$ cat config.mk
export PLATFORM = asap7
export DESIGN_NAME = cpu_sequencer
export DESIGN_NICKNAME = d
export VERILOG_FILES = /design/src/rtl/cpu_sequencer.sv
export SDC_FILE = /design/constraint.sdc
export NUM_CORES = 1
export LEC_CHECK = 0
export ABC_AREA = 1
export BUFFER_PORTS_ARGS = -buffer_cell BUFx2_ASAP7_75t_R
export CAP_MARGIN = 15
export CORE_AREA = 1 1 9.8 10
export CORNER = TC
export DETAILED_ROUTE_END_ITERATION = 6
export DIE_AREA = 0 0 10.8 11
export PLACE_DENSITY = 0.77
export SYNTH_ARGS = -nofsm -noshare
export SYNTH_HDL_FRONTEND = slang
export SYNTH_SLANG_ARGS = --single-unit
export TNS_END_PERCENT = 10
$ cat constraint.sdc
# times in ps, capacitances in fF
create_clock -name clk -period 280 [get_ports clk]
set_input_delay 42 -clock clk [delete_from_list [all_inputs] [get_ports clk]]
set_output_delay 42 -clock clk [all_outputs]
set_load 2 [all_outputs]
$ cat src/rtl/cpu_sequencer.sv
// Multi-cycle FETCH/DECODE/EXEC/MEM/WB control FSM for the 9-bit-ISA core.
// Owns the PC, gates register/memory write strobes and counts busy cycles.
//
// Ports:
//   clk, rst_n      clock and async active-low reset
//   start           begin execution at PC 0 (honoured in IDLE/HALT)
//   dec_*           decoder flags and jump immediate, valid from EXEC on
//   alu_zero        branch compare result
//   mem_ack         data memory access complete
//   pc              instruction ROM address
//   ir_load         instruction register capture (DECODE)
//   reg_we          gated register-file write enable (WB)
//   mem_req/mem_we  data memory request and write qualifier (MEM)
//   busy/done       running / halted status
//   cycle_count     saturating count of running cycles since start
module cpu_sequencer #(
  parameter int PC_WIDTH  = 10,
  parameter int IMM_WIDTH = 8,
  parameter int CNT_WIDTH = 16
) (
  input  logic                 clk,
  input  logic                 rst_n,
  input  logic                 start,
  input  logic                 dec_jump,
  input  logic                 dec_halt,
  input  logic                 dec_is_branch,
  input  logic                 dec_mem_read,
  input  logic                 dec_mem_write,
  input  logic                 dec_reg_write,
  input  logic [IMM_WIDTH-1:0] dec_imm,
  input  logic                 alu_zero,
  input  logic                 mem_ack,
  output logic [PC_WIDTH-1:0]  pc,
  output logic                 ir_load,
  output logic                 reg_we,
  output logic                 mem_req,
  output logic                 mem_we,
  output logic                 busy,
  output logic                 done,
  output logic [CNT_WIDTH-1:0] cycle_count
);

  typedef enum logic [2:0] {
    S_IDLE,
    S_FETCH,
    S_DECODE,
    S_EXEC,
    S_MEM,
    S_WB,
    S_HALT
  } state_t;

  localparam int EW = (PC_WIDTH > IMM_WIDTH) ? PC_WIDTH : IMM_WIDTH;

  state_t               state_q, state_d;
  logic [PC_WIDTH-1:0]  pc_q, pc_d;
  logic [CNT_WIDTH-1:0] cnt_q, cnt_d;
  logic [EW-1:0]        imm_ext;
  logic [PC_WIDTH-1:0]  jmp_tgt;
  logic                 run;

  // Zero-extend or truncate the immediate to the PC width.
  assign imm_ext = EW'(dec_imm);
  assign jmp_tgt = imm_ext[PC_WIDTH-1:0];

  assign run = (state_q == S_FETCH) || (state_q == S_DECODE) ||
               (state_q == S_EXEC)  || (state_q == S_MEM) ||
               (state_q == S_WB);

  always_ff @(posedge clk or negedge rst_n) begin
    if (!rst_n) begin
      state_q <= S_IDLE;
      pc_q    <= '0;
      cnt_q   <= '0;
    end else begin
      state_q <= state_d;
      pc_q    <= pc_d;
      cnt_q   <= cnt_d;
    end
  end

  always_comb begin
    state_d = state_q;
    pc_d    = pc_q;
    cnt_d   = cnt_q;
    // Saturate rather than wrap.
    if (run && (cnt_q != '1))
      cnt_d = cnt_q + CNT_WIDTH'(1);
    case (state_q)
      S_IDLE, S_HALT: begin
        if (start) begin
          state_d = S_FETCH;
          pc_d    = '0;
          cnt_d   = '0;
        end
      end
      S_FETCH:  state_d = S_DECODE;
      S_DECODE: state_d = S_EXEC;
      S_EXEC: begin
        if (dec_halt) begin
          state_d = S_HALT;
        end else if (dec_jump) begin
          pc_d    = jmp_tgt;
          state_d = S_FETCH;
        end else if (dec_is_branch) begin
          pc_d    = alu_zero ? pc_q + PC_WIDTH'(2)
                             : pc_q + PC_WIDTH'(1);
          state_d = S_FETCH;
        end else if (dec_mem_read || dec_mem_write) begin
          state_d = S_MEM;
        end else begin
          state_d = S_WB;
        end
      end
      S_MEM: begin
        if (mem_ack) begin
          // Read+write together is treated as a store.
          if (dec_mem_write) begin
            pc_d    = pc_q + PC_WIDTH'(1);
            state_d = S_FETCH;
          end else begin
            state_d = S_WB;
          end
        end
      end
      S_WB: begin
        pc_d    = pc_q + PC_WIDTH'(1);
        state_d = S_FETCH;
      end
      default: state_d = S_IDLE;
    endcase
  end

  assign pc          = pc_q;
  assign cycle_count = cnt_q;
  assign busy        = run;
  assign done        = (state_q == S_HALT);
  assign ir_load     = (state_q == S_DECODE);
  assign mem_req     = (state_q == S_MEM);
  assign mem_we      = (state_q == S_MEM) && dec_mem_write;
  assign reg_we      = (state_q == S_WB) && dec_reg_write &&
                       !dec_mem_write;

endmodule

==> results of run 1 <==
routing by layer:
layer  track usage  wire, um  vias up
M1               -         -     1220
M2           0.189       292     1626
M3           0.177       399      171
M4          0.0245        75       29
M5          0.0189        19        0
M6               0         0        0
M7               0         0        -
worst paths after layout:
kind / startpoint / endpoint / slack (ps)
worst max-delay path: state_q[2]$_DFFE_PN0P_ / cycle_count[3]$_DFF_PN0_ / 1
worst min-delay path: start / cycle_count[13]$_DFF_PN0_ / 3
worst max register to register: state_q[2]$_DFFE_PN0P_ / cycle_count[3]$_DFF_PN0_ / 1
worst min register to register: cycle_count[15]$_DFF_PN0_ / cycle_count[15]$_DFF_PN0_ / 59
max in group asynchronous: rst_n / cycle_count[11]$_DFF_PN0_ / 236
min in group asynchronous: rst_n / pc[4]$_DFFE_PN0P_ / 5
state kept, by name, indices dropped and copies added (netlist names):
| register | flops |
|---|---|
| cycle_count | 16 |
| pc | 10 |
| state_q | 3 |
synthesized netlist by cell type (7+ instances only):
master,n,area [um^2]
NOR2x1,51,4.46
NAND2x1,48,4.20
INVx1,43,1.88
DFFASRHQNx1,29,11.0
AOI21x1,26,3.03
OAI21x1,16,1.87
AO21x1,12,1.05
AND2x2,11,0.962
AND3x1,10,0.875
NOR3x1,7,1.12
OA21x2,7,0.714
worst max-delay path: cells and delay by family, from the launching register on:
family                 cells  cell delay (ps)
buffers and inverters      4               84
AOI/OAI and AO/OA          3               76
DFF                        1               62
and+or+nand+nor            3               39
cell type report:
| cell class | count | area, um^2 |
|---|---|---|
| Fill cell | 439 | 27.4 |
| Multi-Input combinational cell | 227 | 24.3 |
| Sequential cell | 29 | 11.0 |
| Timing Repair Buffer | 98 | 8.53 |
| Inverter | 51 | 2.60 |
| Tap cell | 66 | 1.92 |
| Tie cell | 29 | 1.27 |
| Clock buffer | 8 | 0.919 |
power breakdown:
part | switching [W] | internal [W] | total [W] | leakage, nW
clock network | 0.0000438 | 0.0000568 | 0.000101 | 1.13
registers | 0.0000285 | 0.000146 | 0.000174 | 4.51
logic | 0.000474 | 0.000380 | 0.000854 | 35.5
total | 0.000547 | 0.000582 | 0.00113 | 41.1
cell families after synthesis:
group / synth area share
flip-flops: 0.283
buffers and inverters: 0.0940
AO/OA/AOI/OAI: 0.211
AND/OR/NAND/NOR: 0.386
XOR/XNOR: 0.0248
other: 0.00113
repair_timing:
action                     4_1_cts  5_1_grt
setup endpoints to repair        1       23
gates resized for setup          3       10
pin swaps                        3       11
gates cloned                     1        0
setup buffers                    8        6
per-stage QoR:
stage          cell area [um^2]  total power (W)
2_1_floorplan              40.1         0.000775
6_report                   50.5          0.00113
3_3_place_gp               47.7         0.000916
4_1_cts                    49.5          0.00107
5_1_grt                    50.5          0.00117
3_5_place_dp               47.7         0.000925
==> impl_metrics.csv, run 1 <==
group,metric,value,unit
route,routedWlPerCell,1.55,um
clocking,cts_root_buf,"BUFx2",
worst_hold_path,hold_class,"in -> reg",
power_and_ir_drop,power.leakage,41.1,nW
global_routing,grt_pass1_vias,2931,
sta,fin_crit,279,ps
critical_path,cp.arrival,313,ps
sta,skew,5.05,ps
placement,port_buffers,50,
clocking,numCtsBuffers,5,
critical_path,worstRegToRegCells,10,
clocking,clock_path_buffers,2,
sta,slew_viol_final,0,
placement,gp_congestion,0.575,
critical_path,path_cells,"BUFx6f -> INVx8 -> AOI21x1 -> NOR2x2 -> BUFx3 -> AOI21x1 -> BUFx6f -> AO21x1 -> NAND2x1 -> NOR2x1",
logic_synthesis,ys.flop_type,"DFFASRHQNx1",
critical_path,critPathLaunchType,"flop",
sta,finalSetupTns,0,ps
power_and_ir_drop,p_per_area,22400,nW/um^2
route,firstDrtPassIters,3,
logic_synthesis,synth-warning-count,1,
sta,timing.final.crit_share,0.996,
sta,final-hold-violation-count,0,
sta,worstMarginPinSlew,138,ps
logic_synthesis,postSynthCellCount,314,
clocking,clk_latency,50,ps
critical_path,worstPathRequired,314,ps
critical_path,max_stage_delay,62,ps
layout,diodes,0,
route,antenna_left,0,
critical_path,slowest_stage,"DFFASRHQNx1",
layout,final_cells,508,
worst_hold_path,whs_path_depth,2,
critical_path,end_kind,"flop",
layout,final_cell_mix,"BUFx2 (54), NOR2x1 (50), NAND2x1 (46)",
floorplan,core_area,77.9,um^2
logic_synthesis,syn_area,38.8,um^2
sta,timing.fmax,3580,MHz
outcome,status,"finished clean",
sta,setup_ws,1.05,ps
floorplan,dieArea,119,um^2
placement,dp.cells,485,
route,drcViolationCount,0,
placement,preCtsSetupSlack,6.99,ps
global_routing,grt_overflow,0,
clocking,cts_sinks,29,
floorplan,rows,33,
clocking,h-tree-depth,2,
logic_synthesis,synth-seq-area-share,0.283,
logic_synthesis,avgSynthCellArea,0.124,um^2
sta,max_slew_margin,0.569,
power_and_ir_drop,peakVddDrop,6220,uV
route,num_vias,3046,
logic_synthesis,ys_seq_elements,29,
critical_path,crit_fanout,7,
layout,final_common_cell,"BUFx2",
layout,fin_util,0.648,
layout,area_growth,30.2,%
layout,drive_above_1_share,0.357,
route,routed_wl,786,um
floorplan,io_pins,51,
floorplan,initial_core_util,0.498,
route,routed_via_density,6.00,
floorplan,die_w,10.8,um
global_routing,grt_max_degree,30,
route,first_iter_violations,35,
layout,fin_nets,460,
job,maxCapViolCount,0,
placement,dp_hpwl,646,um
sta,whs,2.89,ps
sta,rsz0062_at_grt,"true",
global_routing,track_usage,0.0843,
logic_synthesis,yosys.cell_types.count,36,
global_routing,grt_pass1_wl,1300,um
critical_path,critPathKind,"reg -> reg",
sta,setup_viol,0,
clocking,cts_tree,"built",
clocking,clkTransAtPathRegs,31,ps
clocking,holdBufCountCts,0,
floorplan,die_height,11,um
logic_synthesis,async_flop_share,1.00,
No activity file was read; power rests on OpenSTA's default activity.
==> inputs of run 2 (changes only) <==
Settings changed: SETUP_SLACK_MARGIN set to 2.0.
==> run 2 against run 1 <==
- clock power barely moved
- total power up 2.1%
- die area stayed put
- critical path depth is the same
- first-iteration DRC count decreased by 8.6%
- via count increased by 0.39%
- critical path type unchanged
==> impl_metrics.csv, run 2 (synthesis gave the netlist of run 1 again) <==
group,metric,value,unit
critical_path,crit_fanout,5,
sta,fin_crit,280,ps
power_and_ir_drop,power_frac_seq,0.151,
sta,setup_viol,0,
power_and_ir_drop,power_switching,0.000558,W
global_routing,track_usage,0.0840,
power_and_ir_drop,power,0.00115,W
route,wl_m3,412,um
floorplan,dieArea,119,um^2
worst_hold_path,hold_class,"in -> reg",
sta,setup_ws,0.0837,ps
sta,whs,2.40,ps
global_routing,grt_max_degree,30,
sta,worstMarginPinSlew,137,ps
route,routed_wl,795,um
floorplan,die_height,11,um
layout,final_common_cell,"BUFx2",
layout,area_growth,30.8,%
sta,final-hold-violation-count,0,
clocking,cts_root_buf,"BUFx2",
sta,timing.final.crit_share,1.00,
route,num_vias,3058,
power_and_ir_drop,power_frac_comb,0.761,
placement,port_buffers,50,
layout,largest_reg_flops,16,
sta,slew_viol_final,0,
clocking,h-tree-depth,2,
power_and_ir_drop,swShare,0.484,
critical_path,reg2reg_slack,0.08,ps
sta,skew,5.23,ps
clocking,cts_sinks,29,
sta,rsz0062_at_grt,"true",
route,wl_m4,68,um
placement,gp_congestion,0.575,
clocking,numCtsBuffers,5,
route,drcViolationCount,0,
global_routing,grt_overflow,0,
placement,preCtsSetupSlack,6.99,ps
floorplan,die_w,10.8,um
floorplan,core_area,77.9,um^2
route,routedWlPerCell,1.57,um
route,antenna_left,0,
clocking,clk_latency,50,ps
critical_path,critPathLaunchType,"flop",
route,routed_via_density,6.03,
route,firstDrtPassIters,3,
clocking,clock_path_buffers,2,
clocking,cts_tree,"built",
job,maxCapViolCount,0,
global_routing,grt_pass1_vias,2913,
route,m2_length,294,um
sta,timing.fmax,3570,MHz
route,first_iter_violations,32,
power_and_ir_drop,peakVddDrop,6220,uV
floorplan,rows,33,
power_and_ir_drop,power.leakage,41.5,nW
outcome,status,"finished clean",
layout,final_cell_mix,"BUFx2 (54), NOR2x1 (47), NAND2x1 (47)",
placement,dp_hpwl,646,um
layout,drive_above_1_share,0.361,
critical_path,worstPathRequired,311,ps
clocking,clkTransAtPathRegs,31,ps
sta,max_slew_margin,0.571,
global_routing,grt_pass1_wl,1290,um
power_and_ir_drop,p_per_area,22700,nW/um^2
power_and_ir_drop,clock_power_share,0.088,
floorplan,initial_core_util,0.498,
layout,fin_nets,459,
critical_path,cp.arrival,311,ps
layout,diodes,0,
critical_path,critPathKind,"reg -> reg",
power_and_ir_drop,p_int,0.000594,W
floorplan,io_pins,51,
clocking,holdBufCountCts,0,
critical_path,end_kind,"flop",
[run 2: cell count changes in the layout (fill, tap and decap cells not counted), sizes merged]
cell,change
BUF,-1
[run 2: area by class of cell]
cell class / instances / area (um^2)
fillers: 439 / 27.2
repair buffers: 97 / 8.62
flip-flops and latches: 29 / 11.0
multi-input cells: 227 / 24.4
clock buffers: 8 / 0.919
inverters: 51 / 2.61
tie cells: 29 / 1.27
well taps: 66 / 1.92
[run 2: power by group through the flow]
stage	combinational (W)	clock, W	sequential, W
after floorplan	0.000593	0	0.000183
after global placement	0.000739	0	0.000177
after detailed placement	0.000748	0	0.000178
after CTS	0.000807	0.000101	0.000175
after global routing	0.000911	0.000105	0.000177
final	0.000877	0.000101	0.000174
[run 2: per-stage QoR]
stage | instances | cell area, um^2 | utilization | setup TNS (ps)
after floorplan | 342 | 40.1 | - | -45.8
after global placement | 485 | 47.7 | 0.612 | 0
after detailed placement | 485 | 47.7 | 0.612 | 0
after CTS | 502 | 49.7 | 0.637 | -3.66
after global routing | 507 | 50.7 | 0.651 | -103
final | 507 | 50.7 | 0.651 | 0
[run 2: layer usage]
layer / track usage / up-vias / share of wire
M7: 0 / - / 0
M6: 0 / 0 / 0
M5: 0.0189 / 0 / 0.023
M4: 0.0245 / 29 / 0.086
M3: 0.177 / 166 / 0.52
M2: 0.187 / 1645 / 0.37
M1: - / 1218 / -
[run 2: worst max-delay path, cell delays in order, from the launching register on]
cell and delay, ps:
DFFASRHQNx1 64, BUFx6f 27, BUFx6f 20, NAND2x2 15, NOR2x2 17, NAND2x1 18, OAI21x1 20, NOR3x2 26
BUFx6f 28, NAND2x1 11, OAI22x1 13
[run 2: final timing paths]
| path | from | to | cells past startpoint |
|---|---|---|---|
| setup / recovery | state_q[1]$_DFFE_PN0P_ | pc[8]$_DFFE_PN0P_ | 10 |
| hold / removal | start | cycle_count[13]$_DFF_PN0_ | 2 |
| setup reg to reg | state_q[1]$_DFFE_PN0P_ | pc[8]$_DFFE_PN0P_ | 10 |
| hold reg to reg | cycle_count[15]$_DFF_PN0_ | cycle_count[15]$_DFF_PN0_ | 1 |
| max in group asynchronous | rst_n | cycle_count[11]$_DFF_PN0_ | 1 |
| min in group asynchronous | rst_n | pc[4]$_DFFE_PN0P_ | 1 |
[run 2: what timing repair did]
item / in CTS / in global routing
cloned: 1 / 0
setup buffers: 8 / 5
setup endpoints to repair: 1 / 22
resized for setup: 9 / 11
pin swaps: 6 / 12
==> inputs of run 3 (changes only) <==
Settings changed: ABC_AREA 1 to unset, CORE_AREA 1 1 9.8 10 to 1 1 9.1 9.3, DIE_AREA 0 0 10.8 11 to 0 0 10.1 10.3, PLACE_DENSITY 0.77 to 0.78.
==> run 3 against run 2 <==
- the run now ends with negative setup slack unresolved
- flip-flop and latch count unchanged
- setup slack worse by 17 ps
- synthesized cell count down 21%
- register-to-register slack worse by 17 ps
- clock skew down 0.30 ps
- maximum frequency down 5.7%
- via count down 5.4%
- critical path type unchanged
- largest cell class unchanged
==> impl_metrics.csv, run 3 <==
group,metric,value,unit
sta,timing.fmax,3370,MHz
logic_synthesis,synth_area_leaders,"DFFASRHQNx1 (34%), OA211x2 (5.4%), INVx1 (5.1%), NAND2x1 (4.6%), XNOR2x2 (4.4%)",
sta,worstMarginPinSlew,129,ps
floorplan,core_area,65.2,um^2
logic_synthesis,async_flop_share,1.00,
sta,rsz0062_at_grt,"true",
layout,fill_cells,338,
logic_synthesis,avgSynthCellArea,0.131,um^2
logic_synthesis,postSynthCellCount,249,
placement,preCtsSetupSlack,-14.3,ps
sta,fin_crit,297,ps
global_routing,grt_overflow,0,
clocking,h-tree-depth,2,
logic_synthesis,synth.most_common_cell,"INVx1",
route,routed_via_density,6.55,
global_routing,grt_pass1_vias,2630,
clocking,cts_sinks,29,
floorplan,io_pins,51,
logic_synthesis,synth-warning-count,1,
global_routing,grt_max_degree,30,
power_and_ir_drop,power.leakage,38.8,nW
logic_synthesis,synth_top_area_share,0.338,
power_and_ir_drop,peakVddDrop,5410,uV
floorplan,dieArea,104,um^2
critical_path,cp.arrival,331,ps
clocking,clkTransAtPathRegs,28,ps
logic_synthesis,synth-seq-area-share,0.338,
logic_synthesis,ys_seq_elements,29,
clocking,cts_root_buf,"BUFx2",
clocking,clk_latency,51,ps
route,num_vias,2893,
sta,timing.final.crit_share,1.06,
route,routed_wl,743,um
outcome,status,"finished, violations left",
route,first_iter_violations,63,
sta,skew,4.93,ps
sta,setup_viol,20,
outcome,violations,"negative setup slack",
layout,area_growth,38.9,%
logic_synthesis,yosys.area.top_type,"DFFASRHQNx1",
critical_path,r2r_start,"state_q[1]$_DFFE_PN0P_",
route,antenna_left,0,
critical_path,worstPathRequired,314,ps
global_routing,grt_pass1_wl,1200,um
sta,max_slew_margin,0.596,
layout,final_cell_mix,"BUFx3 (55), BUFx2 (52), INVx1 (35)",
placement,port_buffers,50,
sta,whs,8.62,ps
sta,final-hold-violation-count,0,
layout,largest_reg_flops,16,
power_and_ir_drop,power,0.000869,W
global_routing,track_usage,0.0887,
layout,fin_nets,400,
critical_path,end_kind,"flop",
placement,gp_congestion,0.552,
clocking,cts_tree,"built",
layout,diodes,0,
clocking,clock_path_buffers,2,
layout,drive_above_1_share,0.479,
sta,setup_ws,-16.7,ps
sta,slew_viol_final,0,
critical_path,reg2reg_to,"pc[0]$_DFFE_PN0P_",
route,drcViolationCount,0,
floorplan,rows,30,
worst_hold_path,hold_class,"in -> async",
critical_path,critPathKind,"reg -> reg",
floorplan,die_height,10.3,um
power_and_ir_drop,p_per_area,19200,nW/um^2
critical_path,crit_fanout,7,
critical_path,critPathLaunchType,"flop",
floorplan,die_w,10.1,um
clocking,holdBufCountCts,0,
placement,dp_hpwl,570,um
logic_synthesis,syn_area,32.5,um^2
logic_synthesis,yosys.cell_types.count,36,
floorplan,initial_core_util,0.499,
critical_path,worstRegToRegCells,8,
clocking,numCtsBuffers,5,
job,maxCapViolCount,0,
route,routedWlPerCell,1.68,um
sta,finalSetupTns,-148,ps
route,firstDrtPassIters,4,
logic_synthesis,netlist_top_cells_count,"INVx1 (38), DFFASRHQNx1 (29), NAND2x1 (17), OA211x2 (15), OR3x1 (14)",
critical_path,reg2reg_slack,-17,ps
layout,final_common_cell,"BUFx3",
logic_synthesis,ys.flop_type,"DFFASRHQNx1",
-- run 3: changes by cell type after synthesis, moves of 6 or more --
cell / previous run / this run
NAND2x1: 48 / 17
XNOR2x2: 0 / 9
XOR2x2: 6 / 0
OAI21x1: 16 / 9
NOR2x1: 51 / 8
OA211x2: 1 / 15
OR3x1: 5 / 14
BUFx2: 1 / 11
OR4x1: 1 / 11
AOI21x1: 26 / 2
-- run 3: critical path: stages, from the launching register on --
cell	delay, ps
DFFASRHQNx1	70
BUFx3	29
BUFx6f	19
OR3x1	32
NOR2x1	15
AO221x2	47
BUFx6f	24
AO31x2	21
OA21x2	21
-- run 3: timing repair --
action / in CTS / in global routing
cloned: 1 / 0
resized for setup: 23 / 7
pin swaps: 12 / 14
setup buffers: 4 / 5
setup endpoints to repair: 20 / 25
-- run 3: cell type report --
class / count / area, um^2 / share of cell area
clock buffers: 7 / 0.612 / 0.0136
clock inverters: 1 / 0.0729 / 0.00161
inverters: 38 / 1.76 / 0.0391
multi-input cells: 167 / 19.1 / 0.423
flip-flops and latches: 29 / 11.0 / 0.243
well taps: 60 / 1.75 / 0.0387
tie cells: 29 / 1.27 / 0.0281
repair buffers: 111 / 9.62 / 0.213
-- run 3: layer usage --
| layer | track usage | vias up | routed length (um) |
|---|---|---|---|
| M6 | 0 | 0 | 0 |
| M4 | 0.0267 | 28 | 94 |
| M7 | 0 | - | 0 |
| M1 | - | 1116 | - |
| M3 | 0.164 | 205 | 356 |
| M5 | 0.0342 | 0 | 26 |
| M2 | 0.211 | 1544 | 266 |
-- run 3: logic make-up (layout without fill, tap and decap cells) --
group | after synthesis | after routing | synth area share
AND/OR/NAND/NOR | 93 | 93 | 0.275
flip-flops | 29 | 29 | 0.338
other | 1 | 29 | 0.00134
AO/OA/AOI/OAI | 65 | 65 | 0.257
XOR/XNOR | 9 | 9 | 0.0444
buffers and inverters | 52 | 157 | 0.0847
-- run 3: worst max path at each step --
stage | slack (ps) | start | end
final | -17 | state_q[1]$_DFFE_PN0P_ | pc[0]$_DFFE_PN0P_
after global routing | -23 | state_q[1]$_DFFE_PN0P_ | pc[8]$_DFFE_PN0P_
after CTS | -14 | state_q[1]$_DFFE_PN0P_ | pc[0]$_DFFE_PN0P_
after detailed placement | -14 | state_q[1]$_DFFE_PN0P_ | pc[8]$_DFFE_PN0P_
after global placement | -11 | state_q[1]$_DFFE_PN0P_ | pc[8]$_DFFE_PN0P_
after floorplan | -11 | cycle_count[8]$_DFF_PN0_ | cycle_count[15]$_DFF_PN0_
-- run 3: through the flow --
stage | util | instances | area, um^2
3_5_place_dp | 0.655 | 425 | 42.7
3_3_place_gp | 0.655 | 425 | 42.7
4_1_cts | 0.682 | 437 | 44.5
6_report | 0.693 | 442 | 45.2
2_1_floorplan | - | 277 | 33.8
5_1_grt | 0.693 | 442 | 45.2
-- run 3: report_power, final --
part | internal (W) | switching (W)
combinational | 0.000329 | 0.000307
sequential | 0.000133 | 0.0000224
clock | 0.0000349 | 0.0000430
total | 0.000496 | 0.000372
